This run uses the ASAP7 PDK with modified .lib files. The gates' delay, capacitance and power values were changed, so the results differ from those of the original ASAP7. The other PDK files (.lef, .gds, wire RC) are unchanged.

<file path="src/rtl/traffic_pkg.sv">
// Shared phase codes, light encodings and config register map for the intersection scheduler.
package traffic_pkg;

    typedef enum logic [2:0] {
        PhMg  = 3'd0,
        PhMy  = 3'd1,
        PhAr1 = 3'd2,
        PhSg  = 3'd3,
        PhSy  = 3'd4,
        PhAr2 = 3'd5
    } phase_e;

    // Light vectors are {R,Y,G}.
    localparam logic [2:0] LightRed = 3'b100;
    localparam logic [2:0] LightYel = 3'b010;
    localparam logic [2:0] LightGrn = 3'b001;

    localparam logic [1:0] CfgMinGreen  = 2'd0;
    localparam logic [1:0] CfgYellow    = 2'd1;
    localparam logic [1:0] CfgSideGreen = 2'd2;
    localparam logic [1:0] CfgWalk      = 2'd3;

    function automatic logic [2:0] main_light(phase_e ph);
        case (ph)
            PhMg:    return LightGrn;
            PhMy:    return LightYel;
            default: return LightRed;
        endcase
    endfunction

    function automatic logic [2:0] side_light(phase_e ph);
        case (ph)
            PhSg:    return LightGrn;
            PhSy:    return LightYel;
            default: return LightRed;
        endcase
    endfunction

endpackage

</file>
<file path="src/rtl/traffic_phase_timer.sv">
// Loadable down counter that steps on the external tick and reports when it has run out.
module traffic_phase_timer #(
    parameter int unsigned   TW     = 8,
    parameter logic [TW-1:0] RstVal = '0
) (
    input  logic          clk,
    input  logic          reset,
    input  logic          load,
    input  logic [TW-1:0] load_val,
    input  logic          tick,
    output logic          zero
);

    logic [TW-1:0] count_q, count_d;

    // A load always beats a coincident tick.
    always_comb begin
        count_d = count_q;
        if (load) begin
            count_d = load_val;
        end else if (tick && (count_q != '0)) begin
            count_d = count_q - 1'b1;
        end
    end

    always_ff @(posedge clk or posedge reset) begin
        if (reset) begin
            count_q <= RstVal;
        end else begin
            count_q <= count_d;
        end
    end

    assign zero = (count_q == '0);

endmodule

</file>
<file path="src/rtl/traffic_phase_scheduler.sv">
// Demand-driven main/side phase scheduler: main rests in green, latched side/ped requests are
// served through yellow and all-red clearance, with durations taken from a small config file.
module traffic_phase_scheduler
    import traffic_pkg::*;
#(
    parameter int unsigned TW         = 8,
    parameter int unsigned MIN_GREEN  = 20,
    parameter int unsigned YELLOW     = 6,
    parameter int unsigned SIDE_GREEN = 15,
    parameter int unsigned WALK       = 25,
    parameter int unsigned ALL_RED    = 2
) (
    input  logic          clk,
    input  logic          reset,
    input  logic          tick,
    input  logic          cfg_we,
    input  logic [1:0]    cfg_addr,
    input  logic [TW-1:0] cfg_wdata,
    input  logic          side_req,
    input  logic          ped_req,
    output logic [2:0]    main_lights,
    output logic [2:0]    side_lights,
    output logic          walk,
    output logic [2:0]    phase,
    output logic          side_pending,
    output logic          ped_pending
);

    localparam logic [TW-1:0] MinGreenRst  = TW'(MIN_GREEN);
    localparam logic [TW-1:0] YellowRst    = TW'(YELLOW);
    localparam logic [TW-1:0] SideGreenRst = TW'(SIDE_GREEN);
    localparam logic [TW-1:0] WalkRst      = TW'(WALK);
    localparam logic [TW-1:0] AllRedVal    = TW'(ALL_RED);

    logic [TW-1:0] cfg_q [4];
    logic [TW-1:0] cfg_d [4];
    logic [TW-1:0] cfg_eff [4];

    phase_e     phase_q, phase_d;
    logic       side_pend_q, side_pend_d;
    logic       ped_pend_q, ped_pend_d;
    logic       serve_ped_q, serve_ped_d;
    logic [2:0] main_lt_q, main_lt_d;
    logic [2:0] side_lt_q, side_lt_d;
    logic       walk_q, walk_d;

    logic          tmr_load, tmr_zero;
    logic [TW-1:0] load_raw, load_val;

    // A write landing on the same edge as a load is visible to that load.
    always_comb begin
        for (int i = 0; i < 4; i++) begin
            cfg_eff[i] = (cfg_we && (cfg_addr == 2'(i))) ? cfg_wdata : cfg_q[i];
        end
        cfg_d = cfg_eff;
    end

    always_comb begin
        phase_d     = phase_q;
        serve_ped_d = serve_ped_q;
        side_pend_d = side_pend_q | side_req;
        ped_pend_d  = ped_pend_q | ped_req;
        case (phase_q)
            PhMg:  if (tmr_zero && (side_pend_q || ped_pend_q)) phase_d = PhMy;
            PhMy:  if (tmr_zero) phase_d = PhAr1;
            PhAr1: begin
                if (tmr_zero) begin
                    phase_d     = PhSg;
                    serve_ped_d = ped_pend_q | ped_req;
                    side_pend_d = 1'b0;
                    ped_pend_d  = 1'b0;
                end
            end
            PhSg:  if (tmr_zero) phase_d = PhSy;
            PhSy:  if (tmr_zero) phase_d = PhAr2;
            PhAr2: if (tmr_zero) phase_d = PhMg;
            default: phase_d = PhMg;
        endcase

        tmr_load = (phase_d != phase_q);

        case (phase_d)
            PhMy, PhSy:   load_raw = cfg_eff[CfgYellow];
            PhAr1, PhAr2: load_raw = AllRedVal;
            PhSg: begin
                if (serve_ped_d && (cfg_eff[CfgWalk] > cfg_eff[CfgSideGreen])) begin
                    load_raw = cfg_eff[CfgWalk];
                end else begin
                    load_raw = cfg_eff[CfgSideGreen];
                end
            end
            default:      load_raw = cfg_eff[CfgMinGreen];
        endcase
        load_val = (load_raw == '0) ? TW'(1) : load_raw;

        main_lt_d = main_light(phase_d);
        side_lt_d = side_light(phase_d);
        walk_d    = (phase_d == PhSg) && serve_ped_d;
    end

    always_ff @(posedge clk or posedge reset) begin
        if (reset) begin
            phase_q     <= PhMg;
            side_pend_q <= 1'b0;
            ped_pend_q  <= 1'b0;
            serve_ped_q <= 1'b0;
            main_lt_q   <= LightGrn;
            side_lt_q   <= LightRed;
            walk_q      <= 1'b0;
            cfg_q[0]    <= MinGreenRst;
            cfg_q[1]    <= YellowRst;
            cfg_q[2]    <= SideGreenRst;
            cfg_q[3]    <= WalkRst;
        end else begin
            phase_q     <= phase_d;
            side_pend_q <= side_pend_d;
            ped_pend_q  <= ped_pend_d;
            serve_ped_q <= serve_ped_d;
            main_lt_q   <= main_lt_d;
            side_lt_q   <= side_lt_d;
            walk_q      <= walk_d;
            cfg_q       <= cfg_d;
        end
    end

    traffic_phase_timer #(
        .TW     (TW),
        .RstVal (MinGreenRst)
    ) u_timer (
        .clk      (clk),
        .reset    (reset),
        .load     (tmr_load),
        .load_val (load_val),
        .tick     (tick),
        .zero     (tmr_zero)
    );

    assign phase        = phase_q;
    assign main_lights  = main_lt_q;
    assign side_lights  = side_lt_q;
    assign walk         = walk_q;
    assign side_pending = side_pend_q;
    assign ped_pending  = ped_pend_q;

endmodule

</file>
<file path="config.mk">
export PLATFORM = asap7
export DESIGN_NAME = traffic_phase_scheduler
export DESIGN_NICKNAME = d
export VERILOG_FILES = /design/src/rtl/traffic_pkg.sv /design/src/rtl/traffic_phase_timer.sv /design/src/rtl/traffic_phase_scheduler.sv
export SDC_FILE = /design/constraint.sdc
export NUM_CORES = 1
export LEC_CHECK = 0
export ABC_CLOCK_PERIOD_IN_PS = 570
export BC_NLDM_LIB_FILES = /design/modified/asap7sc7p5t_AO_RVT_FF_nldm_211120.lib /design/modified/asap7sc7p5t_INVBUF_RVT_FF_nldm_220122.lib /design/modified/asap7sc7p5t_OA_RVT_FF_nldm_211120.lib /design/modified/asap7sc7p5t_SIMPLE_RVT_FF_nldm_211120.lib /design/modified/asap7sc7p5t_SEQ_RVT_FF_nldm_220123.lib
export BUFFER_PORTS_ARGS = -buffer_cell BUFx4_ASAP7_75t_R
export CORE_ASPECT_RATIO = 1.1
export CORE_MARGIN = 1
export CORE_UTILIZATION = 60
export CORNER = BC
export CTS_CLUSTER_DIAMETER = 8
export DETAILED_ROUTE_END_ITERATION = 10
export GPL_TIMING_DRIVEN = 0
export PLACE_DENSITY = 0.85
export SETUP_SLACK_MARGIN = 40.0
export SLEW_MARGIN = 20
export SYNTH_ARGS = -nofsm -noshare
export SYNTH_HDL_FRONTEND = slang
export SYNTH_SLANG_ARGS = --single-unit
</file>
<file path="constraint.sdc">
# times in ps, capacitances in fF
create_clock -name clk -period 570 [get_ports clk]
set_clock_uncertainty 10 [all_clocks]
set_input_delay 0 -clock clk [delete_from_list [all_inputs] [get_ports clk]]
set_output_delay 0 -clock clk [all_outputs]
set_load 2 [all_outputs]
</file>
<file path="asap7_excerpts/config.mk">
# Excerpt of asap7/config.mk
# A value set with ?= is a default, which the design's own settings replace.
export DONT_USE_CELLS          = *x1p*_ASAP7* *xp*_ASAP7*
export DONT_USE_CELLS          += SDF* ICG*
export IO_PLACER_H             ?= M4
export IO_PLACER_V             ?= M5
export MIN_ROUTING_LAYER       ?= M2
export MIN_CLK_ROUTING_LAYER   ?= M4
export MAX_ROUTING_LAYER       ?= M7
</file>
<file path="asap7_excerpts/tech.lef">
# Excerpt of asap7/lef/asap7_tech_1x_201209.lef
LAYER M1
  TYPE ROUTING ;
  DIRECTION VERTICAL ;
  PITCH 0.036 ;
  WIDTH 0.018 ;
END M1
LAYER M2
  TYPE ROUTING ;
  DIRECTION HORIZONTAL ;
  WIDTH 0.018 ;
  PITCH 0.045 0.036 ;
END M2
LAYER M3
  TYPE ROUTING ;
  DIRECTION VERTICAL ;
  PITCH 0.036 ;
  WIDTH 0.018 ;
END M3
LAYER M4
  TYPE ROUTING ;
  DIRECTION HORIZONTAL ;
  PITCH 0.048 ;
  WIDTH 0.024 ;
END M4
LAYER M5
  TYPE ROUTING ;
  DIRECTION VERTICAL ;
  PITCH 0.048 ;
  WIDTH 0.024 ;
END M5
LAYER M6
  TYPE ROUTING ;
  DIRECTION HORIZONTAL ;
  PITCH 0.064 ;
  WIDTH 0.032 ;
END M6
LAYER M7
  TYPE ROUTING ;
  DIRECTION VERTICAL ;
  PITCH 0.064 ;
  WIDTH 0.032 ;
  TYPE ROUTING ;
  DIRECTION VERTICAL ;
END M7
# Excerpt of asap7/lef/asap7sc7p5t_28_R_1x_220121a.lef
SITE asap7sc7p5t
  CLASS CORE ;
  SIZE 0.054 BY 0.270 ;
END asap7sc7p5t
</file>
<file path="asap7_excerpts/setRC.tcl">
# Excerpt of asap7/setRC.tcl
# Resistance in kohm and capacitance in fF, per um of wire. Final timing uses extracted values instead.
set_layer_rc -layer M2 -resistance 4.62311E-02 -capacitance 1.84542E-01
set_layer_rc -layer M3 -resistance 3.63251E-02 -capacitance 1.53955E-01
set_layer_rc -layer M4 -resistance 2.03083E-02 -capacitance 1.89434E-01
set_layer_rc -layer M5 -resistance 1.93005E-02 -capacitance 1.71593E-01
set_layer_rc -layer M6 -resistance 1.18619E-02 -capacitance 1.76146E-01
set_layer_rc -layer M7 -resistance 1.25311E-02 -capacitance 1.47030E-01
set_wire_rc -signal -resistance 3.23151E-02 -capacitance 1.73323E-01
set_wire_rc -clock -resistance 5.13971E-02 -capacitance 1.44549E-01
</file>
<file path="asap7_excerpts/modified/cells.lib">
/* modified .lib: these are not the original PDK's values */
/* An excerpt, not the whole library; the values are the modified ones that the flow read. Cells:
   for some kinds of gate, the type with the most total area after synthesis of the first run. Some
   cells of the worst setup path after synthesis of the first run are included. Delay tables are
   given for some arcs of that path, cut to the rows and columns near its slews and loads. Further
   tables are examples, with their first few index points only. Units and nominal conditions, the
   same in each file, are given once. Everything else is left out. */
/* /design/modified/asap7sc7p5t_AO_RVT_FF_nldm_211120.lib (modified) */
library (asap7sc7p5t_AO_RVT_FF_nldm_211120) {
  delay_model : table_lookup;
  capacitive_load_unit (1,ff);
  leakage_power_unit : "1pW";
  time_unit : "1ps";
  voltage_unit : "1V";
  input_threshold_pct_fall : 50;
  input_threshold_pct_rise : 50;
  nom_voltage : 0.77;
  output_threshold_pct_fall : 50;
  output_threshold_pct_rise : 50;
  slew_lower_threshold_pct_fall : 10;
  slew_lower_threshold_pct_rise : 10;
  slew_upper_threshold_pct_fall : 90;
  slew_upper_threshold_pct_rise : 90;
  lu_table_template (delay_template_7x7_x1) {
    variable_1 : input_net_transition;
    variable_2 : total_output_net_capacitance;
  }
  power_lut_template (power_template_7x7_x1) {
    variable_1 : input_transition_time;
    variable_2 : total_output_net_capacitance;
  }
  cell (AO21x1_ASAP7_75t_R) {
    area : 0.08748;
    leakage_power () {
      value : 66.4322;
    }
    pin (Y) {
      direction : output;
      function : "(A1 * A2) + (B)";
      internal_power () {
        related_pin : "B";
        when : "(!A1 * !A2)";
        rise_power (power_template_7x7_x1) {
          index_1 ("5, 10, 20");
          index_2 ("0.72, 1.44, 2.88");
          values ( \
            "0.21674, 0.226936, 0.235779", \
            "0.206333, 0.214723, 0.223875", \
            "0.200239, 0.207845, 0.21751" \
          );
        }
      }
    }
    pin (A1) {
      direction : input;
      capacitance : 0.638608;
    }
    pin (A2) {
      direction : input;
      capacitance : 0.653198;
    }
    pin (B) {
      direction : input;
      capacitance : 0.653497;
    }
  }
  cell (AOI21x1_ASAP7_75t_R) {
    area : 0.11664;
    pin (Y) {
      direction : output;
      function : "(!A1 * !B) + (!A2 * !B)";
      timing () {
        related_pin : "A2";
        timing_sense : negative_unate;
        timing_type : combinational;
        cell_rise (delay_template_7x7_x1) {
          index_1 ("10, 20");
          index_2 ("1.44, 2.88, 5.76");
          values ( \
            "11.0893, 14.9352, 22.5354", \
            "13.2757, 17.4334, 25.1087" \
          );
        }
      }
    }
    pin (A1) {
      direction : input;
      capacitance : 1.27698;
    }
    pin (A2) {
      direction : input;
      capacitance : 1.12246;
    }
    pin (B) {
      direction : input;
      capacitance : 1.27887;
    }
  }
}
/* /design/modified/asap7sc7p5t_INVBUF_RVT_FF_nldm_220122.lib (modified) */
library (asap7sc7p5t_INVBUF_RVT_FF_nldm_211120) {
  lu_table_template (delay_template_7x7_x1) {
    variable_1 : input_net_transition;
    variable_2 : total_output_net_capacitance;
  }
  cell (BUFx2_ASAP7_75t_R) {
    area : 0.0729;
    leakage_power () {
      value : 47.8382;
    }
    pin (Y) {
      direction : output;
      function : "A";
    }
    pin (A) {
      direction : input;
      capacitance : 0.484715;
    }
  }
  cell (BUFx3_ASAP7_75t_R) {
    area : 0.08748;
    pin (Y) {
      direction : output;
      function : "A";
      timing () {
        related_pin : "A";
        timing_sense : positive_unate;
        timing_type : combinational;
        cell_rise (delay_template_7x7_x1) {
          index_1 ("20, 40");
          index_2 ("2.88, 5.76, 11.52");
          values ( \
            "32.7157, 38.1375, 47.9814", \
            "39.5103, 44.9931, 55.0096" \
          );
        }
      }
    }
    pin (A) {
      direction : input;
      capacitance : 0.582551;
    }
  }
  cell (INVx1_ASAP7_75t_R) {
    area : 0.04374;
    leakage_power () {
      value : 14.6773;
    }
    pin (Y) {
      direction : output;
      function : "!A";
    }
    pin (A) {
      direction : input;
      capacitance : 0.704227;
    }
  }
  cell (INVx2_ASAP7_75t_R) {
    area : 0.05832;
    pin (Y) {
      direction : output;
      function : "!A";
      timing () {
        related_pin : "A";
        timing_sense : negative_unate;
        timing_type : combinational;
        cell_fall (delay_template_7x7_x1) {
          index_1 ("40, 80");
          index_2 ("1.44, 2.88, 5.76");
          values ( \
            "11.7302, 16.795, 24.4406", \
            "14.4933, 21.2124, 31.374" \
          );
        }
      }
    }
    pin (A) {
      direction : input;
      capacitance : 1.36006;
    }
  }
}
/* /design/modified/asap7sc7p5t_OA_RVT_FF_nldm_211120.lib (modified) */
library (asap7sc7p5t_OA_RVT_FF_nldm_211120) {
  lu_table_template (delay_template_7x7_x1) {
    variable_1 : input_net_transition;
    variable_2 : total_output_net_capacitance;
  }
  cell (OA21x2_ASAP7_75t_R) {
    area : 0.10206;
    leakage_power () {
      value : 73.4037;
    }
    pin (Y) {
      direction : output;
      function : "(A1 * B) + (A2 * B)";
      timing () {
        related_pin : "A1";
        timing_sense : positive_unate;
        timing_type : combinational;
        cell_rise (delay_template_7x7_x1) {
          index_1 ("20, 40");
          index_2 ("1.44, 2.88");
          values ( \
            "21.6881, 24.4178", \
            "26.163, 28.9611" \
          );
        }
      }
    }
    pin (A1) {
      direction : input;
      capacitance : 0.51942;
    }
    pin (A2) {
      direction : input;
      capacitance : 0.544732;
    }
    pin (B) {
      direction : input;
      capacitance : 0.53451;
    }
  }
}
/* /design/modified/asap7sc7p5t_SIMPLE_RVT_FF_nldm_211120.lib (modified) */
library (asap7sc7p5t_SIMPLE_RVT_FF_nldm_250407) {
  lu_table_template (delay_template_7x7) {
    variable_1 : input_net_transition;
    variable_2 : total_output_net_capacitance;
  }
  power_lut_template (power_template_7x7) {
    variable_1 : input_transition_time;
    variable_2 : total_output_net_capacitance;
  }
  cell (AND2x2_ASAP7_75t_R) {
    area : 0.08748;
    cell_leakage_power : 54.8337;
    leakage_power () {
      value : 54.8337;
    }
    pin (Y) {
      direction : output;
      function : "(A * B)";
    }
    pin (A) {
      direction : input;
      capacitance : 0.62208;
    }
    pin (B) {
      direction : input;
      capacitance : 0.634712;
    }
  }
  cell (AND4x2_ASAP7_75t_R) {
    area : 0.11664;
    pin (Y) {
      direction : output;
      function : "(A * B * C * D)";
      timing () {
        related_pin : "D";
        timing_sense : positive_unate;
        timing_type : combinational;
        cell_fall (delay_template_7x7) {
          index_1 ("10, 20, 40");
          index_2 ("1.44, 2.88, 5.76");
          values ( \
            "20.9207, 23.8917, 29.0047", \
            "25.413, 28.3628, 33.4876", \
            "32.2135, 35.291, 40.4777" \
          );
        }
      }
    }
    pin (A) {
      direction : input;
      capacitance : 0.722533;
    }
    pin (B) {
      direction : input;
      capacitance : 0.675006;
    }
    pin (C) {
      direction : input;
      capacitance : 0.672504;
    }
    pin (D) {
      direction : input;
      capacitance : 0.692008;
    }
  }
  cell (MAJx2_ASAP7_75t_R) {
    area : 0.13122;
    cell_leakage_power : 76.7821;
    leakage_power () {
      value : 76.7821;
    }
    pin (Y) {
      direction : output;
      function : "(A * B) + (A * C) + (B * C)";
      timing () {
        related_pin : "A";
        timing_sense : positive_unate;
        timing_type : combinational;
        cell_rise (delay_template_7x7) {
          index_1 ("5, 10");
          index_2 ("1.44, 2.88, 5.76");
          values ( \
            "16.4109, 18.9499, 23.2933", \
            "17.8372, 20.3722, 24.7051" \
          );
        }
      }
    }
    pin (A) {
      direction : input;
      capacitance : 0.633685;
    }
    pin (B) {
      direction : input;
      capacitance : 1.20067;
    }
    pin (C) {
      direction : input;
      capacitance : 1.03398;
    }
  }
  cell (NAND2x1_ASAP7_75t_R) {
    area : 0.08748;
    cell_leakage_power : 64.9903;
    leakage_power () {
      value : 64.9903;
    }
    pin (Y) {
      direction : output;
      function : "(!A) + (!B)";
      timing () {
        related_pin : "A";
        timing_sense : negative_unate;
        timing_type : combinational;
        cell_rise (delay_template_7x7) {
          index_1 ("5, 10, 20, 40, 80, 160");
          index_2 ("1.44, 2.88, 5.76, 11.52");
          values ( \
            "18.0508, 25.2512, 39.3959, 67.4902", \
            "21.1052, 28.3546, 42.5515, 70.6796", \
            "27.1782, 34.7134, 48.936, 77.1407", \
            "36.2093, 46.0274, 61.9565, 90.1616", \
            "49.3343, 62.2656, 83.0952, 116.15", \
            "68.9815, 86.0059, 113.269, 156.993" \
          );
        }
      }
    }
    pin (A) {
      direction : input;
      capacitance : 0.992662;
    }
    pin (B) {
      direction : input;
      capacitance : 0.994106;
    }
  }
  cell (NOR2x1_ASAP7_75t_R) {
    area : 0.08748;
    cell_leakage_power : 19.7253;
    leakage_power () {
      value : 19.7253;
    }
    pin (Y) {
      direction : output;
      function : "(!A * !B)";
      timing () {
        related_pin : "A";
        timing_sense : negative_unate;
        timing_type : combinational;
        cell_rise (delay_template_7x7) {
          index_1 ("5, 10, 20");
          index_2 ("0.72, 1.44");
          values ( \
            "9.88478, 12.6369", \
            "11.6603, 14.5002", \
            "13.9477, 17.3337" \
          );
        }
      }
      internal_power () {
        related_pin : "B";
        rise_power (power_template_7x7) {
          index_1 ("5, 10, 20");
          index_2 ("0.72, 1.44");
          values ( \
            "0.833371, 0.85263", \
            "0.811958, 0.82793", \
            "0.808175, 0.816278" \
          );
        }
      }
    }
    pin (A) {
      direction : input;
      capacitance : 1.04586;
    }
    pin (B) {
      direction : input;
      capacitance : 1.06002;
    }
  }
  cell (OR3x1_ASAP7_75t_R) {
    area : 0.08748;
    cell_leakage_power : 53.1489;
    leakage_power () {
      value : 53.1489;
    }
    pin (Y) {
      direction : output;
      function : "(A) + (B) + (C)";
      timing () {
        related_pin : "A";
        timing_sense : positive_unate;
        timing_type : combinational;
        cell_rise (delay_template_7x7) {
          index_1 ("5, 10, 20");
          index_2 ("0.72, 1.44");
          values ( \
            "11.7829, 14.238", \
            "13.4428, 15.901", \
            "15.71, 18.2036" \
          );
        }
      }
    }
    pin (A) {
      direction : input;
      capacitance : 0.614473;
    }
    pin (B) {
      direction : input;
      capacitance : 0.576396;
    }
    pin (C) {
      direction : input;
      capacitance : 0.607492;
    }
  }
  cell (TIEHIx1_ASAP7_75t_R) {
    area : 0.04374;
    cell_leakage_power : 0.423775;
    leakage_power () {
      value : 0.423775;
    }
    pin (H) {
      direction : output;
      function : "1";
    }
  }
  cell (XOR2x2_ASAP7_75t_R) {
    area : 0.16038;
    cell_leakage_power : 141.948;
    leakage_power () {
      value : 141.948;
    }
    pin (Y) {
      direction : output;
      function : "(A * !B) + (!A * B)";
      timing () {
        related_pin : "A";
        timing_sense : non_unate;
        timing_type : combinational;
        cell_rise (delay_template_7x7) {
          index_1 ("5, 10, 20");
          index_2 ("1.44, 2.88, 5.76");
          values ( \
            "32.1551, 35.7538, 41.8799", \
            "34.1977, 37.8021, 43.927", \
            "37.7499, 41.3574, 47.4861" \
          );
        }
      }
    }
    pin (A) {
      direction : input;
      capacitance : 1.07549;
    }
    pin (B) {
      direction : input;
      capacitance : 1.16828;
    }
  }
}
/* /design/modified/asap7sc7p5t_SEQ_RVT_FF_nldm_220123.lib (modified) */
library (asap7sc7p5t_SEQ_RVT_FF_nldm_220123) {
  lu_table_template (delay_template_7x7) {
    variable_1 : input_net_transition;
    variable_2 : total_output_net_capacitance;
  }
  power_lut_template (passive_power_template_7x1) {
    variable_1 : input_transition_time;
  }
  cell (DFFASRHQNx1_ASAP7_75t_R) {
    area : 0.37908;
    leakage_power () {
      value : 131.563;
    }
    pin (QN) {
      direction : output;
      function : "IQN";
      timing () {
        related_pin : "CLK";
        timing_sense : non_unate;
        timing_type : rising_edge;
        cell_fall (delay_template_7x7) {
          index_1 ("5, 10, 20");
          index_2 ("1.44, 2.88, 5.76");
          values ( \
            "53.3817, 61.7187, 74.4347", \
            "55.4108, 63.7487, 76.4609", \
            "59.1015, 67.4508, 80.1636" \
          );
        }
      }
    }
    pin (CLK) {
      direction : input;
      capacitance : 0.488057;
      internal_power () {
        when : "(!D * !RESETN * !SETN * !QN)";
        rise_power (passive_power_template_7x1) {
          index_1 ("5, 10, 20");
          values ( \
            "0.41478, 0.408778, 0.402965" \
          );
        }
      }
    }
    pin (D) {
      direction : input;
      capacitance : 0.604726;
    }
    pin (RESETN) {
      direction : input;
      capacitance : 0.778822;
    }
    pin (SETN) {
      direction : input;
      capacitance : 1.12953;
    }
    ff (IQN,IQNN) {
      clear : "!SETN";
      clocked_on : "CLK";
      next_state : "!D";
      preset : "!RESETN";
    }
  }
}
</file>
(results with the modified .lib)
* Yosys cells after proc, flatten, opt, wreduce, memory -nomap -nowiden
Cells that the tools add are included.
** Storage, ports and cells
- Bits in registers :: 53
- Word-level logic and storage cells :: 72
- Output and inout bits :: 12
** Operators by class
- Eq/ne operators :: 14
- $add $sub $neg :: 1
- Reductions and logical operators :: 18
- Bitwise logic cells :: 2
- Magnitude comparators :: 1
- Mux-type cells :: 24
** Operators by type and width (number)
- $mux W8 :: 8
- $pmux W8 S3 :: 1
- $mux W3 :: 6
- $pmux W3 S6 :: 1
- $logic_not A8 Y1 :: 2
- $eq A3 B2 Y1 const B :: 4
- $eq A3 B3 Y1 const B :: 4
- $pmux W3 S2 :: 2
- $gt A8 B8 Y1 :: 1
- $logic_and A1 B1 Y1 :: 8
- $reduce_bool A8 Y1 :: 1
- $sub A8 B1 Y8 const B :: 1
- $eq A3 B1 Y1 const B :: 2
- $logic_not A3 Y1 :: 2
- $mux W1 :: 6
- $eq A2 B2 Y1 const B :: 2
- $reduce_or A2 Y1 :: 2
- $ne A3 B3 Y1 :: 1
- $eq A2 B1 Y1 const B :: 1
- $logic_not A2 Y1 :: 1
- $or A1 B1 Y1 :: 2
- $reduce_bool A2 Y1 :: 1
- $logic_or A1 B1 Y1 :: 1

* Logic depth before layout (Yosys ltp)
Gate-level depths: netlist of the first run.
- Depth after elaboration :: 10
- Depth in mapped cells :: 14
- Depth with buffers taken out :: 10

* Cells and area by module
A second synthesis of the first run with hierarchy kept.
** Second synthesis, totals
- Cells, all modules :: 347
- Area, all modules :: 48.974 um^2
** Modules (own cells, without submodules)
- traffic_phase_scheduler :: area each 40.605 um^2, cells each 286, instances 1
- traffic_phase_timer :: area each 8.369 um^2, cells each 61, instances 1

* Worst setup path after synthesis of the first run
No wires, ideal clock.
- Kind :: reg2reg
- Start :: register u_timer.count_q[0]
- End :: register u_timer.count_q[0]
- Path slack :: 155.5 ps
- Path buffers :: 1
- Clock period less this slack :: 414.5 ps
- Cell stages (with the launch flop) :: 12
- Arrival :: 384.8 ps
- Required time :: 540.3 ps
- Cells stage by stage :: DFFASRHQNx1 > AND4x2 > NAND2x1 > BUFx3 > OA21x2 > AOI211x1 > NAND2x1 > INVx2 > OA31x2 > AOI21x1 > AND5x1 > AO32x2
** Between the ends
- Longest elaborated chain between the ends :: 10
- Elaborated cells on any way between the ends :: 30
- Classes of those cells :: 1 x add/sub; 6 x eq/ne; 14 x mux; 9 x reduce/logical
** Ends and longest elaborated chain
- from (decl) :: line traffic_phase_timer.sv:14 : logic [TW-1:0] count_q, count_d;
- from (signal assigned) :: line traffic_phase_timer.sv:28 : count_q <= RstVal;
- from (signal assigned) :: line traffic_phase_timer.sv:30 : count_q <= count_d;
- $logic_not A8 Y1 * :: line traffic_phase_timer.sv:34 : assign zero = (count_q == '0);
- $logic_and A1 B1 Y1 :: line traffic_phase_scheduler.sv:64 : PhMg: if (tmr_zero && (side_pend_q || ped_pend_q)) phase_d = PhMy;
- $mux W3 :: line traffic_phase_scheduler.sv:64
- $pmux W3 S6 * :: line traffic_phase_scheduler.sv:63 : case (phase_q)
- via phase_d[0] :: line traffic_phase_scheduler.sv:39 : phase_e phase_q, phase_d;
- $eq A3 B2 Y1, or another cell as far along :: line traffic_phase_scheduler.sv:82 : case (phase_d)
- $reduce_or A2 Y1 :: line traffic_phase_scheduler.sv:82
- $pmux W8 S3 :: line traffic_phase_scheduler.sv:82
- $logic_not A8 Y1 :: line traffic_phase_scheduler.sv:94 : load_val = (load_raw == '0) ? TW'(1) : load_raw;
- $mux W8 :: line traffic_phase_scheduler.sv:94
- $mux W8 :: line traffic_phase_timer.sv:19 : if (load) begin
The timed path passes the listed nets; every way through them passes the cells marked *. The select of a mux whose other input is x is not followed.
A chain may end at the register's enable or synchronous reset.

* Worst setup path after layout of the first run
Same ends and word-level chain as after synthesis.

* Cells and area after synthesis of the first run, for the excerpt's cell types
** Cells by type
- DFFASRHQNx1 :: number 53, area of all instances 20.091 um^2
- AO21x1 :: number 43, area of all instances 3.762 um^2
- NOR2x1 :: number 25, area of all instances 2.187 um^2
- INVx1 :: number 44, area of all instances 1.925 um^2
- AND2x2 :: number 16, area of all instances 1.400 um^2
- AOI21x1 :: number 12, area of all instances 1.400 um^2
- OA21x2 :: number 11, area of all instances 1.123 um^2
- XOR2x2 :: number 7, area of all instances 1.123 um^2
- BUFx2 :: number 14, area of all instances 1.021 um^2
- NAND2x1 :: number 11, area of all instances 0.962 um^2
- OR3x1 :: number 9, area of all instances 0.787 um^2
- BUFx3 :: number 4, area of all instances 0.350 um^2
- MAJx2 :: number 1, area of all instances 0.131 um^2
- AND4x2 :: number 1, area of all instances 0.117 um^2
- INVx2 :: number 1, area of all instances 0.058 um^2
- TIEHIx1 :: number 1, area of all instances 0.044 um^2
- other types (28) :: number 90, area of all instances 12.058 um^2
- total :: number 343, area of all instances 48.537 um^2

* Worst setup path after synthesis of the first run, arc by arc
No wires, ideal clock.
** Launch
- Kind :: reg2reg
- Launch clock arrival :: 0.0 ps
** Arc by arc
- DFFASRHQNx1 :: arc CLK->QN, edge in and out rise->fall, input slew 0.0 ps, load capacitance 3.13 fF, arc delay 60.8 ps
- AND4x2 :: arc D->Y, edge in and out fall->fall, input slew 37.0 ps, load capacitance 3.61 fF, arc delay 35.6 ps
- NAND2x1 :: arc A->Y, edge in and out fall->rise, input slew 17.1 ps, load capacitance 1.85 fF, arc delay 27.6 ps
- BUFx3 :: arc A->Y, edge in and out rise->rise, input slew 33.4 ps, load capacitance 7.01 fF, arc delay 44.9 ps
- OA21x2 :: arc A1->Y, edge in and out rise->rise, input slew 33.0 ps, load capacitance 1.09 fF, arc delay 23.9 ps
- AOI211x1 :: arc C->Y, edge in and out rise->fall, input slew 9.0 ps, load capacitance 2.72 fF, arc delay 12.5 ps
- NAND2x1 :: arc A->Y, edge in and out fall->rise, input slew 42.4 ps, load capacitance 3.90 fF, arc delay 52.7 ps
- INVx2 :: arc A->Y, edge in and out rise->fall, input slew 64.6 ps, load capacitance 4.08 fF, arc delay 23.3 ps
- OA31x2 :: arc B1->Y, edge in and out fall->fall, input slew 30.2 ps, load capacitance 1.12 fF, arc delay 28.8 ps
- AOI21x1 :: arc A2->Y, edge in and out fall->rise, input slew 10.1 ps, load capacitance 1.69 fF, arc delay 11.8 ps
- AND5x1 :: arc C->Y, edge in and out rise->rise, input slew 16.9 ps, load capacitance 0.57 fF, arc delay 40.3 ps
- AO32x2 :: arc A1->Y, edge in and out rise->rise, input slew 15.8 ps, load capacitance 0.60 fF, arc delay 22.7 ps
** End of the path
- Arrival :: 384.8 ps
- Required time :: 540.3 ps
- Path slack :: 155.5 ps

(results with the modified .lib)
==> impl_metrics.tcl, run 1 <==
set metrics [dict create \
    critPathKind "reg2reg" \
    report.final.slew_viol_count 0 \
    track_usage 0.09968 \
    cp_num_buf_inv 2 \
    wl_per_cell_um 1.746 \
    wl_m3_um 532 \
    syn_avg_cell_area_um2 0.1415 \
    htreeDepth 2 \
    irDropWorstVdd_mv 2.511 \
    wl_m2_um 300 \
    cts_root_buf "BUFx2" \
    crit_path_frequent_cell "NAND2x1" \
    initial_core_util 0.6197 \
    crit_arrival_ps 527 \
    synth_cells 343 \
    layout.nets 499 \
    grt_max_degree 26 \
    cp-end-kind "flip-flop" \
    portBuffers 23 \
    r2r_cells 11 \
    yosysTopAreaCell "DFFASRHQNx1" \
    cts_tree "done" \
    relSlewSlack 0.7432 \
    holdPathEnd "ped_pending$_DFF_PP0_" \
    rsz0062_at_grt "no" \
    grt_pass1_vias 3464 \
    path_cells "AND4x2 > NAND2x1 > BUFx3 > OA21x2 > AOI211x1 > NAND2x1 > INVx2 > OA31x2 > AOI21x1 > AND5x1 > AO32x2" \
    hold_start "ped_req" \
    n_fill_cell 376 \
    numCtsBuffers 5 \
    worstReg2RegStart "u_timer.count_q[0]$_DFFE_PP0P_" \
    startpoint_type "flip-flop" \
    chipHeight_um 11.43 \
    cts_sinks 53 \
    ys_types 44 \
    worst_pin_slew_ps 82.16 \
    r2r_setup_slack_ps 104 \
    seqCellArea_um2 20.09 \
    seq_area_frac_synth 0.4139 \
    syn_area_um2 48.54 \
    cts_resized 0 \
    tns_ps 0 \
    ant_nets 0 \
    dieArea_um2 120.9 \
    cp_slowest_cell "DFFASRHQNx1" \
    ys_top_cells_by_count "DFFASRHQNx1 (53), INVx1 (44), AO21x1 (43)" \
    multi_input_area_um2 23.53 \
    synth_area_leaders "DFFASRHQNx1 (41%), AO21x1 (7.8%), NOR2x1 (4.5%)" \
    leakagePower_uw 0.02099 \
    synth.most_common_cell "DFFASRHQNx1" \
    routabilityCongestion 0.5517 \
    io_pins 28 \
    min_period_ps 465.9 \
    dp_cells 488 \
    clk_latency_ps 82 \
    path_delay_family "simple AND/OR/NAND/NOR gates" \
    drv_cap 0 \
    drt_iter0_markers 86 \
    timing.final.hold_violations 0 \
    powerDensity_nw_per_um2 8122 \
    dp_hpwl_um 700.3 \
    async_reset_ff_frac 1.000 \
    syn2layout_area_growth_pct 24.72 \
    max_freq_mhz 2147 \
    grt_pass1_wl_um 1570 \
    final_core_util 0.7729 \
    wl_m4_um 103 \
    via_per_inst 6.524 \
    clk_pin_slew_ps 63 \
    n_antenna_cell 0 \
    yosysWarnings 1 \
    post-route-period-util 0.8173 \
    synth_seq_cells 53 \
    route.detailed.drc 0 \
    rows 34 \
    synth_ff_type "DFFASRHQNx1" \
    setup_viol 0 \
    die-width_um 10.58 \
    dr.pass1.iters 4 \
    vias 3601 \
    hold_depth 5 \
    power_uw 491.7 \
    cp.required_ps 631 \
    drive_gt1_frac 0.3657 \
    finalNonFillerCells 552 \
    min_path_type "in2reg" \
    path_max_fanout 10 \
    yosys.area.top_type_share 0.4139 \
    wirelength_um 964 \
    slowest_delay_ps 80 \
    overflow 0 \
    timing.rr.end "u_timer.count_q[0]$_DFFE_PP0P_" \
    core_um2 78.32 \
    outcome "complete, no violations" \
    cts_buffer_depth 2 \
]
## worst max path at each step
stage,startpoint,endpoint,slack (ps),depth (start not counted)
floorplan,u_timer.count_q[0]$_DFFE_PP0P_,u_timer.count_q[0]$_DFFE_PP0P_,156,11
global placement,u_timer.count_q[0]$_DFFE_PP0P_,u_timer.count_q[0]$_DFFE_PP0P_,121,11
detailed placement,u_timer.count_q[0]$_DFFE_PP0P_,u_timer.count_q[0]$_DFFE_PP0P_,115,11
CTS,u_timer.count_q[0]$_DFFE_PP0P_,u_timer.count_q[0]$_DFFE_PP0P_,106,11
global route,u_timer.count_q[0]$_DFFE_PP0P_,u_timer.count_q[0]$_DFFE_PP0P_,89,11
finish,u_timer.count_q[0]$_DFFE_PP0P_,u_timer.count_q[0]$_DFFE_PP0P_,104,11
## cell families (layout without fill, tap and decap cells)
kind of cell,Yosys count,after routing,synth area share
AOI/OAI and AO/OA,107,107,0.2508
and+or+nand+nor,94,94,0.1838
buffers and inverters,73,162,0.1003
DFF,53,53,0.4139
xor gates and xnor gates,14,14,0.04746
adders and majority gates,1,1,0.002704
other,1,53,0.0009012
## cells in the final DEF, fill, tap and decap left out, drive strengths merged, types with 8 or more instances in the layout
cell / n
BUF: 116
DFFASRHQN: 53
TIEHI: 53
INV: 46
AO21: 45
NOR2: 26
AND2: 16
NAND2: 13
AOI21: 12
OA21: 11
AND4: 10
AND3: 10
OR3: 9
AO22: 8
## worst register-to-register path, stage by stage (launching register included)
cell and delay, ps:
DFFASRHQNx1 80, AND4x2 38, NAND2x1 31, BUFx3 48
OA21x2 26, AOI211x1 15, NAND2x1 63, INVx2 31
OA31x2 33, AOI21x1 13, AND5x1 43, AO32x2 24
## state kept, by name, indices dropped and copies added, names as in the netlist
signal and cells:
side_lights 3, main_lights 3, walk 1, u_timer.count_q 8, cfg_q 32, ped_pending 1
side_pending 1, phase 3, serve_ped_q 1
## per-layer routing
layer | vias up | part of all wire | track usage
M1 | 1385 | - | -
M2 | 1948 | 0.31 | 0.2112
M3 | 240 | 0.55 | 0.2268
M4 | 28 | 0.11 | 0.01683
M5 | 0 | 0.028 | 0.02610
M6 | 0 | 0 | 0
M7 | - | 0 | 0
## power by group
group | leakage (µW) | switching, µW | internal [µW] | total (µW)
sequential | 0.00420 | 18.0 | 184 | 202
combinational | 0.0166 | 81.6 | 135 | 216
clock | 0.000233 | 43.0 | 30.9 | 73.9
total | 0.0210 | 143 | 349 | 492
## per-stage QoR
step | setup WS, ps | area [µm²] | hold slack, ps
2_1_floorplan | 155.5 | 50.81 | -8.286
3_3_place_gp | 120.8 | 55.14 | 24.85
3_5_place_dp | 115.1 | 55.80 | 19.88
4_1_cts | 106.2 | 60.46 | 0.3594
5_1_grt | 89.04 | 60.54 | 0.3990
6_report | 104.1 | 60.54 | 3.333
## what timing repair did
action	CTS	global route
setup buffers	0	0
hold endpoints to repair	72	1
hold buffers	55	1
setup endpoints to repair	0	0
## final cells by class
type                            count  area share
Timing Repair Buffer               81      0.1168
Sequential cell                    53      0.3319
Tie cell                           53     0.03829
Clock buffer                        7    0.009393
Clock inverter                      1    0.001445
Inverter                           45     0.03300
Buffer                             28     0.04769
Multi-Input combinational cell    216      0.3887
Tap cell                           68     0.03276
Power figures use the tool's default switching activity.
==> inputs of run 2 (changes only) <==
Settings changed: ABC_AREA set to 1, ABC_CLOCK_PERIOD_IN_PS 570 to 460.
Clock period 570 ps to 460 ps, I/O delays scaled along.
(results with the modified .lib)
==> run 2 against run 1 <==
Final cell count rose by 8.0%; global-route usage increased by 0.14 points; largest power group unchanged; critical path type unchanged; critical endpoint unchanged; sequential share of layout area down 2.7 points; count of clock-buffer cells in the layout is 1 lower.
==> impl_metrics.tcl, run 2 <==
set metrics [dict create \
    switching_share 0.3734 \
    hold_depth 5 \
    io_pins 28 \
    timing.final.hold_violations 0 \
    place_area_um2 59.84 \
    worstReg2RegStart "u_timer.count_q[3]$_DFFE_PP0P_" \
    synth.most_common_cell "OAI21x1" \
    layout_common_cells "BUFx2 (70), OAI21x1 (57), DFFASRHQNx1 (53), TIEHIx1 (53), INVx1 (45)" \
    r2r_cells 13 \
    hold_start "cfg_wdata[2]" \
    synth_area_leaders "DFFASRHQNx1 (38%), OAI21x1 (13%), NOR2x1 (5.8%)" \
    startpoint_type "flip-flop" \
    yosys.area.top_type_share 0.3808 \
    seq_area_frac_synth 0.3808 \
    synth_cells 374 \
    rsz0062_at_grt "no" \
    routabilityCongestion 0.5236 \
    layout.nets 539 \
    route.detailed.drc 0 \
    post-route-period-util 0.8871 \
    dp_hpwl_um 768.4 \
    rows 36 \
    min_period_ps 408.1 \
    critPathKind "reg2reg" \
    syn2layout_area_growth_pct 24.81 \
    dr.pass1.iters 3 \
    clk_latency_ps 86 \
    worst_pin_slew_ps 83.24 \
    grt_pass1_vias 3630 \
    wl_m4_um 86 \
    cts_buffer_depth 2 \
    outcome "complete, no violations" \
    internal-power_uw 661.9 \
    holdPathEnd "cfg_q[18]$_DFF_PP1_" \
    cts_sinks 53 \
    design_area_um2 65.86 \
    htreeDepth 2 \
    n_fill_cell 440 \
    portBuffers 20 \
    grt_pass1_wl_um 1688 \
    setup_viol 0 \
    numCtsBuffers 5 \
    core_um2 86.61 \
    relSlewSlack 0.7399 \
    drv_cap 0 \
    r2r_setup_slack_ps 52 \
    ant_nets 0 \
    ys_types 36 \
    ys_top_cells_by_count "OAI21x1 (57), DFFASRHQNx1 (53), INVx1 (49)" \
    comb_power_share 0.639 \
    drt_iter0_markers 61 \
    cts_root_buf "BUFx2" \
    wl_m2_um 339 \
    clk_pin_slew_ps 69 \
    final_common_cell "BUFx2" \
    largest_reg_flops 32 \
    grt_max_degree 21 \
    wirelength_um 1041 \
    cp.required_ps 522 \
    report.final.slew_viol_count 0 \
    n_antenna_cell 0 \
    crit_arrival_ps 470 \
    drive_gt1_frac 0.3454 \
    leakagePower_uw 0.02181 \
    cts_tree "done" \
    power_frac_clock 0.086 \
    syn_area_um2 52.77 \
    powerDensity_nw_per_um2 16040 \
    track_usage 0.1010 \
    die-width_um 10.94 \
    yosysTopAreaCell "DFFASRHQNx1" \
    irDropWorstVdd_mv 4.447 \
    dieArea_um2 129.5 \
    initial_core_util 0.6093 \
    synth_seq_cells 53 \
    min_path_type "in2reg" \
    syn_avg_cell_area_um2 0.1411 \
    tns_ps 0 \
    wl_m3_um 587 \
    async_reset_ff_frac 1.000 \
    vias 3857 \
    via_per_inst 6.471 \
    cp-end-kind "flip-flop" \
    chipHeight_um 11.84 \
    power_switching_uw 394.4 \
    max_freq_mhz 2451 \
    largestRegisters "cfg_q x32, u_timer.count_q x8" \
    synth_ff_type "DFFASRHQNx1" \
    yosysWarnings 1 \
    path_max_fanout 10 \
    seqPwrFrac 0.275 \
    overflow 0 \
    timing.rr.end "u_timer.count_q[0]$_DFFE_PP0P_" \
    largest_register "cfg_q" \
    wl_per_cell_um 1.747 \
]
run 2: cell types whose count changed after synthesis, moves of 9 or more:
cell,before,now
AO21x1,43,34
AND4x1,9,0
AOI21x1,12,23
OAI21x1,4,57
NOR2x1,25,35
run 2: metrics by stage:
stage | hold slack (ps) | utilization | power, µW | setup slack (ps) | std cells
floorplan | -8.248 | - | 821.6 | 40.24 | 426
global placement | 20.44 | 0.6833 | 895.1 | 15.05 | 518
detailed placement | 21.06 | 0.6909 | 905.0 | 9.468 | 520
CTS | 1.342 | 0.7507 | 1030 | 40.60 | 587
global route | 5.189 | 0.7604 | 1087 | 40.86 | 596
finish | 7.588 | 0.7604 | 1056 | 51.93 | 596
run 2: logic make-up (layout without fill, tap and decap cells):
group,after synthesis,count (layout),synth area share
AOI/OAI and AO/OA,144,144,0.3214
other,1,53,0.0008290
xor gates and xnor gates,6,6,0.01851
buffers and inverters,75,173,0.1050
DFF,53,53,0.3808
adders and majority gates,3,3,0.007461
and+or+nand+nor,92,92,0.1661
run 2: timing repair:
action	CTS	global route
setup buffers	4	8
hold buffers	55	1
hold endpoints to repair	97	1
gates resized for setup	3	5
pin swaps	0	2
endpoints found under the setup margin	8	8
gates cloned	0	0
run 2: per-layer routing:
metal  up-vias  track usage  share of wire
M7           -            0              0
M6           0            0              0
M2        2109       0.2113           0.33
M5           0      0.02685          0.027
M4          27      0.01628          0.083
M3         237       0.2335           0.56
M1        1484            -              -
run 2: worst max-delay path by stage:
stage                                         startpoint                        endpoint  slack (ps)  cells after the start
after floorplan           u_timer.count_q[0]$_DFFE_PP0P_  u_timer.count_q[0]$_DFFE_PP0P_          40                     13
after global placement    u_timer.count_q[0]$_DFFE_PP0P_  u_timer.count_q[0]$_DFFE_PP0P_          15                     13
after detailed placement  u_timer.count_q[0]$_DFFE_PP0P_  u_timer.count_q[0]$_DFFE_PP0P_           9                     13
after CTS                             phase[2]$_DFF_PP0_  u_timer.count_q[5]$_DFFE_PP0P_          41                     13
after global routing      u_timer.count_q[1]$_DFFE_PP0P_  u_timer.count_q[0]$_DFFE_PP0P_          41                     14
final                     u_timer.count_q[3]$_DFFE_PP0P_  u_timer.count_q[0]$_DFFE_PP0P_          52                     13
run 2: area by class of cell:
cell class / instances / area, µm² / share of cell area
clock inverters: 2 / 0.1750 / 0.002657
flip-flops and latches: 53 / 20.09 / 0.3051
well taps: 72 / 2.100 / 0.03188
plain buffers: 22 / 3.135 / 0.04760
tie cells: 53 / 2.318 / 0.03520
inverters: 53 / 2.479 / 0.03764
clock buffers: 6 / 0.4666 / 0.007084
repair buffers: 90 / 7.815 / 0.1187
multi-input cells: 245 / 27.28 / 0.4142
run 2: worst max-delay path: stages, from the launching register on:
cell         delay (ps)
DFFASRHQNx1          77
NAND2x2              25
OR4x2                49
NOR2x2               25
AND2x2               31
AOI21x1              16
AOI21x1              31
BUFx12f              41
AO31x2               20
OAI21x1               9
OR2x2                23
NOR2x1               12
AOI21x1              12
NOR2x2               11
run 2: power by group through the flow:
stage / clock network [µW] / logic (µW) / registers (µW)
floorplan: 0 / 526 / 295
global placement: 0 / 597 / 298
detailed placement: 0 / 607 / 298
CTS: 91.1 / 648 / 291
global route: 95.3 / 698 / 293
finish: 90.5 / 675 / 291
==> inputs of run 3 (changes only) <==
Settings changed: BUFFER_PORTS_ARGS -buffer_cell BUFx4_ASAP7_75t_R to not set, DONT_BUFFER_PORTS set to 1, PLACE_DENSITY 0.85 to 0.82.
(results with the modified .lib)
==> run 3 against run 2 <==
Sequential cell count did not move; combinational power fell by 3%; hold slack got worse by 6.6 ps; highest routed layer unchanged.
==> impl_metrics.tcl, run 3 (synthesis gave the netlist of run 2 again) <==
set metrics [dict create \
    cts_root_buf "BUFx2" \
    core_um2 86.61 \
    rows 36 \
    grt_pass1_vias 3623 \
    routabilityCongestion 0.5179 \
    cts_buffer_depth 2 \
    route.detailed.drc 0 \
    seqPwrFrac 0.281 \
    largest_reg_flops 32 \
    max_freq_mhz 2451 \
    wl_m4_um 87 \
    clk_pin_slew_ps 71 \
    grt_pass1_wl_um 1704 \
    comb_power_share 0.634 \
    rsz0062_at_grt "no" \
    post-route-period-util 0.8871 \
    dr.pass1.iters 7 \
    wl_m2_um 343 \
    power_uw 1035 \
    wirelength_um 1039 \
    overflow 0 \
    largest_register "cfg_q" \
    relSlewSlack 0.6496 \
    final_common_cell "BUFx2" \
    tns_ps 0 \
    startpoint_type "flip-flop" \
    cp.required_ps 526 \
    track_usage 0.1010 \
    critPathKind "reg2reg" \
    numCtsBuffers 5 \
    n_antenna_cell 0 \
    internal-power_uw 639.2 \
    setup_viol 0 \
    wl_per_cell_um 1.743 \
    wl_m3_um 594 \
    worst_pin_slew_ps 112.1 \
    io_pins 28 \
    layout.nets 539 \
    gr-usage-m2 0.2159 \
    drive_gt1_frac 0.3454 \
    power_switching_uw 395.9 \
    outcome "complete, no violations" \
    grtUsagem3 0.2376 \
    grt_max_degree 25 \
    path_max_fanout 9 \
    powerDensity_nw_per_um2 15860 \
    dieArea_um2 129.5 \
    cts_sinks 53 \
    syn2layout_area_growth_pct 23.71 \
    chipHeight_um 11.84 \
    via_per_inst 6.542 \
    top_usage_layer "M3" \
    leakagePower_uw 0.02125 \
    clk_latency_ps 86 \
    min_period_ps 408.1 \
    power_frac_clock 0.085 \
    timing.final.hold_violations 0 \
    n_fill_cell 419 \
    crit_arrival_ps 474 \
    htreeDepth 2 \
    use_m4 0.01536 \
    report.final.slew_viol_count 0 \
    dp_hpwl_um 740.7 \
    initial_core_util 0.6093 \
    portBuffers 0 \
    die-width_um 10.94 \
    layout_common_cells "BUFx2 (90), OAI21x1 (57), DFFASRHQNx1 (53), TIEHIx1 (53), INVx1 (45)" \
    switching_share 0.3825 \
    vias 3899 \
    drv_cap 0 \
    cp-end-kind "flip-flop" \
    largestRegisters "cfg_q x32, u_timer.count_q x8" \
    cts_tree "done" \
    ant_nets 0 \
    drt_iter0_markers 87 \
    min_path_type "in2reg" \
    irDropWorstVdd_mv 4.814 \
]
run 3: cell types whose count changed in the layout (fill, tap and decap cells not counted), sizes merged:
| cell | change |
|---|---|
| BUF | -1 |
| INV | +1 |
run 3: final cells by class:
cell class	instances	area (µm²)	area share
multi-input cells	245	27.28	0.4179
flip-flops and latches	53	20.09	0.3078
repair buffers	90	7.232	0.1108
plain buffers	22	3.164	0.04847
inverters	53	2.479	0.03797
tie cells	53	2.318	0.03551
well taps	72	2.100	0.03216
clock buffers	5	0.3645	0.005584
clock inverters	3	0.2479	0.003797
run 3: worst paths after layout:
path | from | end | depth (start not counted) | slack (ps)
worst max-delay path | u_timer.count_q[0]$_DFFE_PP0P_ | u_timer.count_q[0]$_DFFE_PP0P_ | 14 | 52
worst max register to register | u_timer.count_q[0]$_DFFE_PP0P_ | u_timer.count_q[0]$_DFFE_PP0P_ | 14 | 52
worst min register to register | cfg_q[2]$_DFF_PP0_ | cfg_q[2]$_DFF_PP0_ | 3 | 53
worst min-delay path | cfg_wdata[3] | u_timer.count_q[3]$_DFFE_PP0P_ | 7 | 1
min in group asynchronous | reset | phase[2]$_DFF_PP0_ | 6 | 14
max in group asynchronous | reset | cfg_q[10]$_DFF_PP1_ | 7 | 292
run 3: per-layer routing:
layer	share of wire	vias up
M7	0	-
M6	0	0
M5	0.013	0
M4	0.084	22
M3	0.57	231
M2	0.33	2164
M1	-	1482
run 3: repair_timing:
action / in CTS / in global routing
setup buffers: 4 / 7
cloned: 0 / 1
endpoints found under the setup margin: 8 / 2
pin swaps: 0 / 1
endpoints found under the hold margin: 97 / 0
hold buffers: 76 / 0
gates resized for setup: 6 / 5
run 3: power groups by stage:
stage               Combinational [µW]  Clock [µW]  Sequential, µW
finish                             656        88.0             291
global route                       679        92.5             294
CTS                                624        88.1             291
detailed placement                 573           0             297
global placement                   564           0             298
floorplan                          526           0             295
run 3: stage by stage:
stage | hold slack [ps] | std cells | area, µm² | setup slack (ps) | utilization
global route | 0.04294 | 596 | 65.27 | 38.65 | 0.7537
floorplan | -8.248 | 426 | 55.04 | 40.24 | -
global placement | -7.054 | 498 | 57.14 | 14.80 | 0.6598
detailed placement | -12.49 | 500 | 57.74 | 9.688 | 0.6667
CTS | 2.260 | 588 | 64.46 | 40.35 | 0.7443
finish | 0.9689 | 596 | 65.27 | 51.94 | 0.7537
run 3: critical path: stages (launching register included):
cell and delay (ps):
DFFASRHQNx1 77, NAND2x2 27, OR4x2 51, NOR2x2 27
AND2x2 29, OAI21x1 14, INVx3 24, OAI21x1 11
BUFx6f 35, AOI21x1 14, OAI21x1 15, OR2x2 23
NOR2x1 13, AOI21x1 12, NOR2x2 11
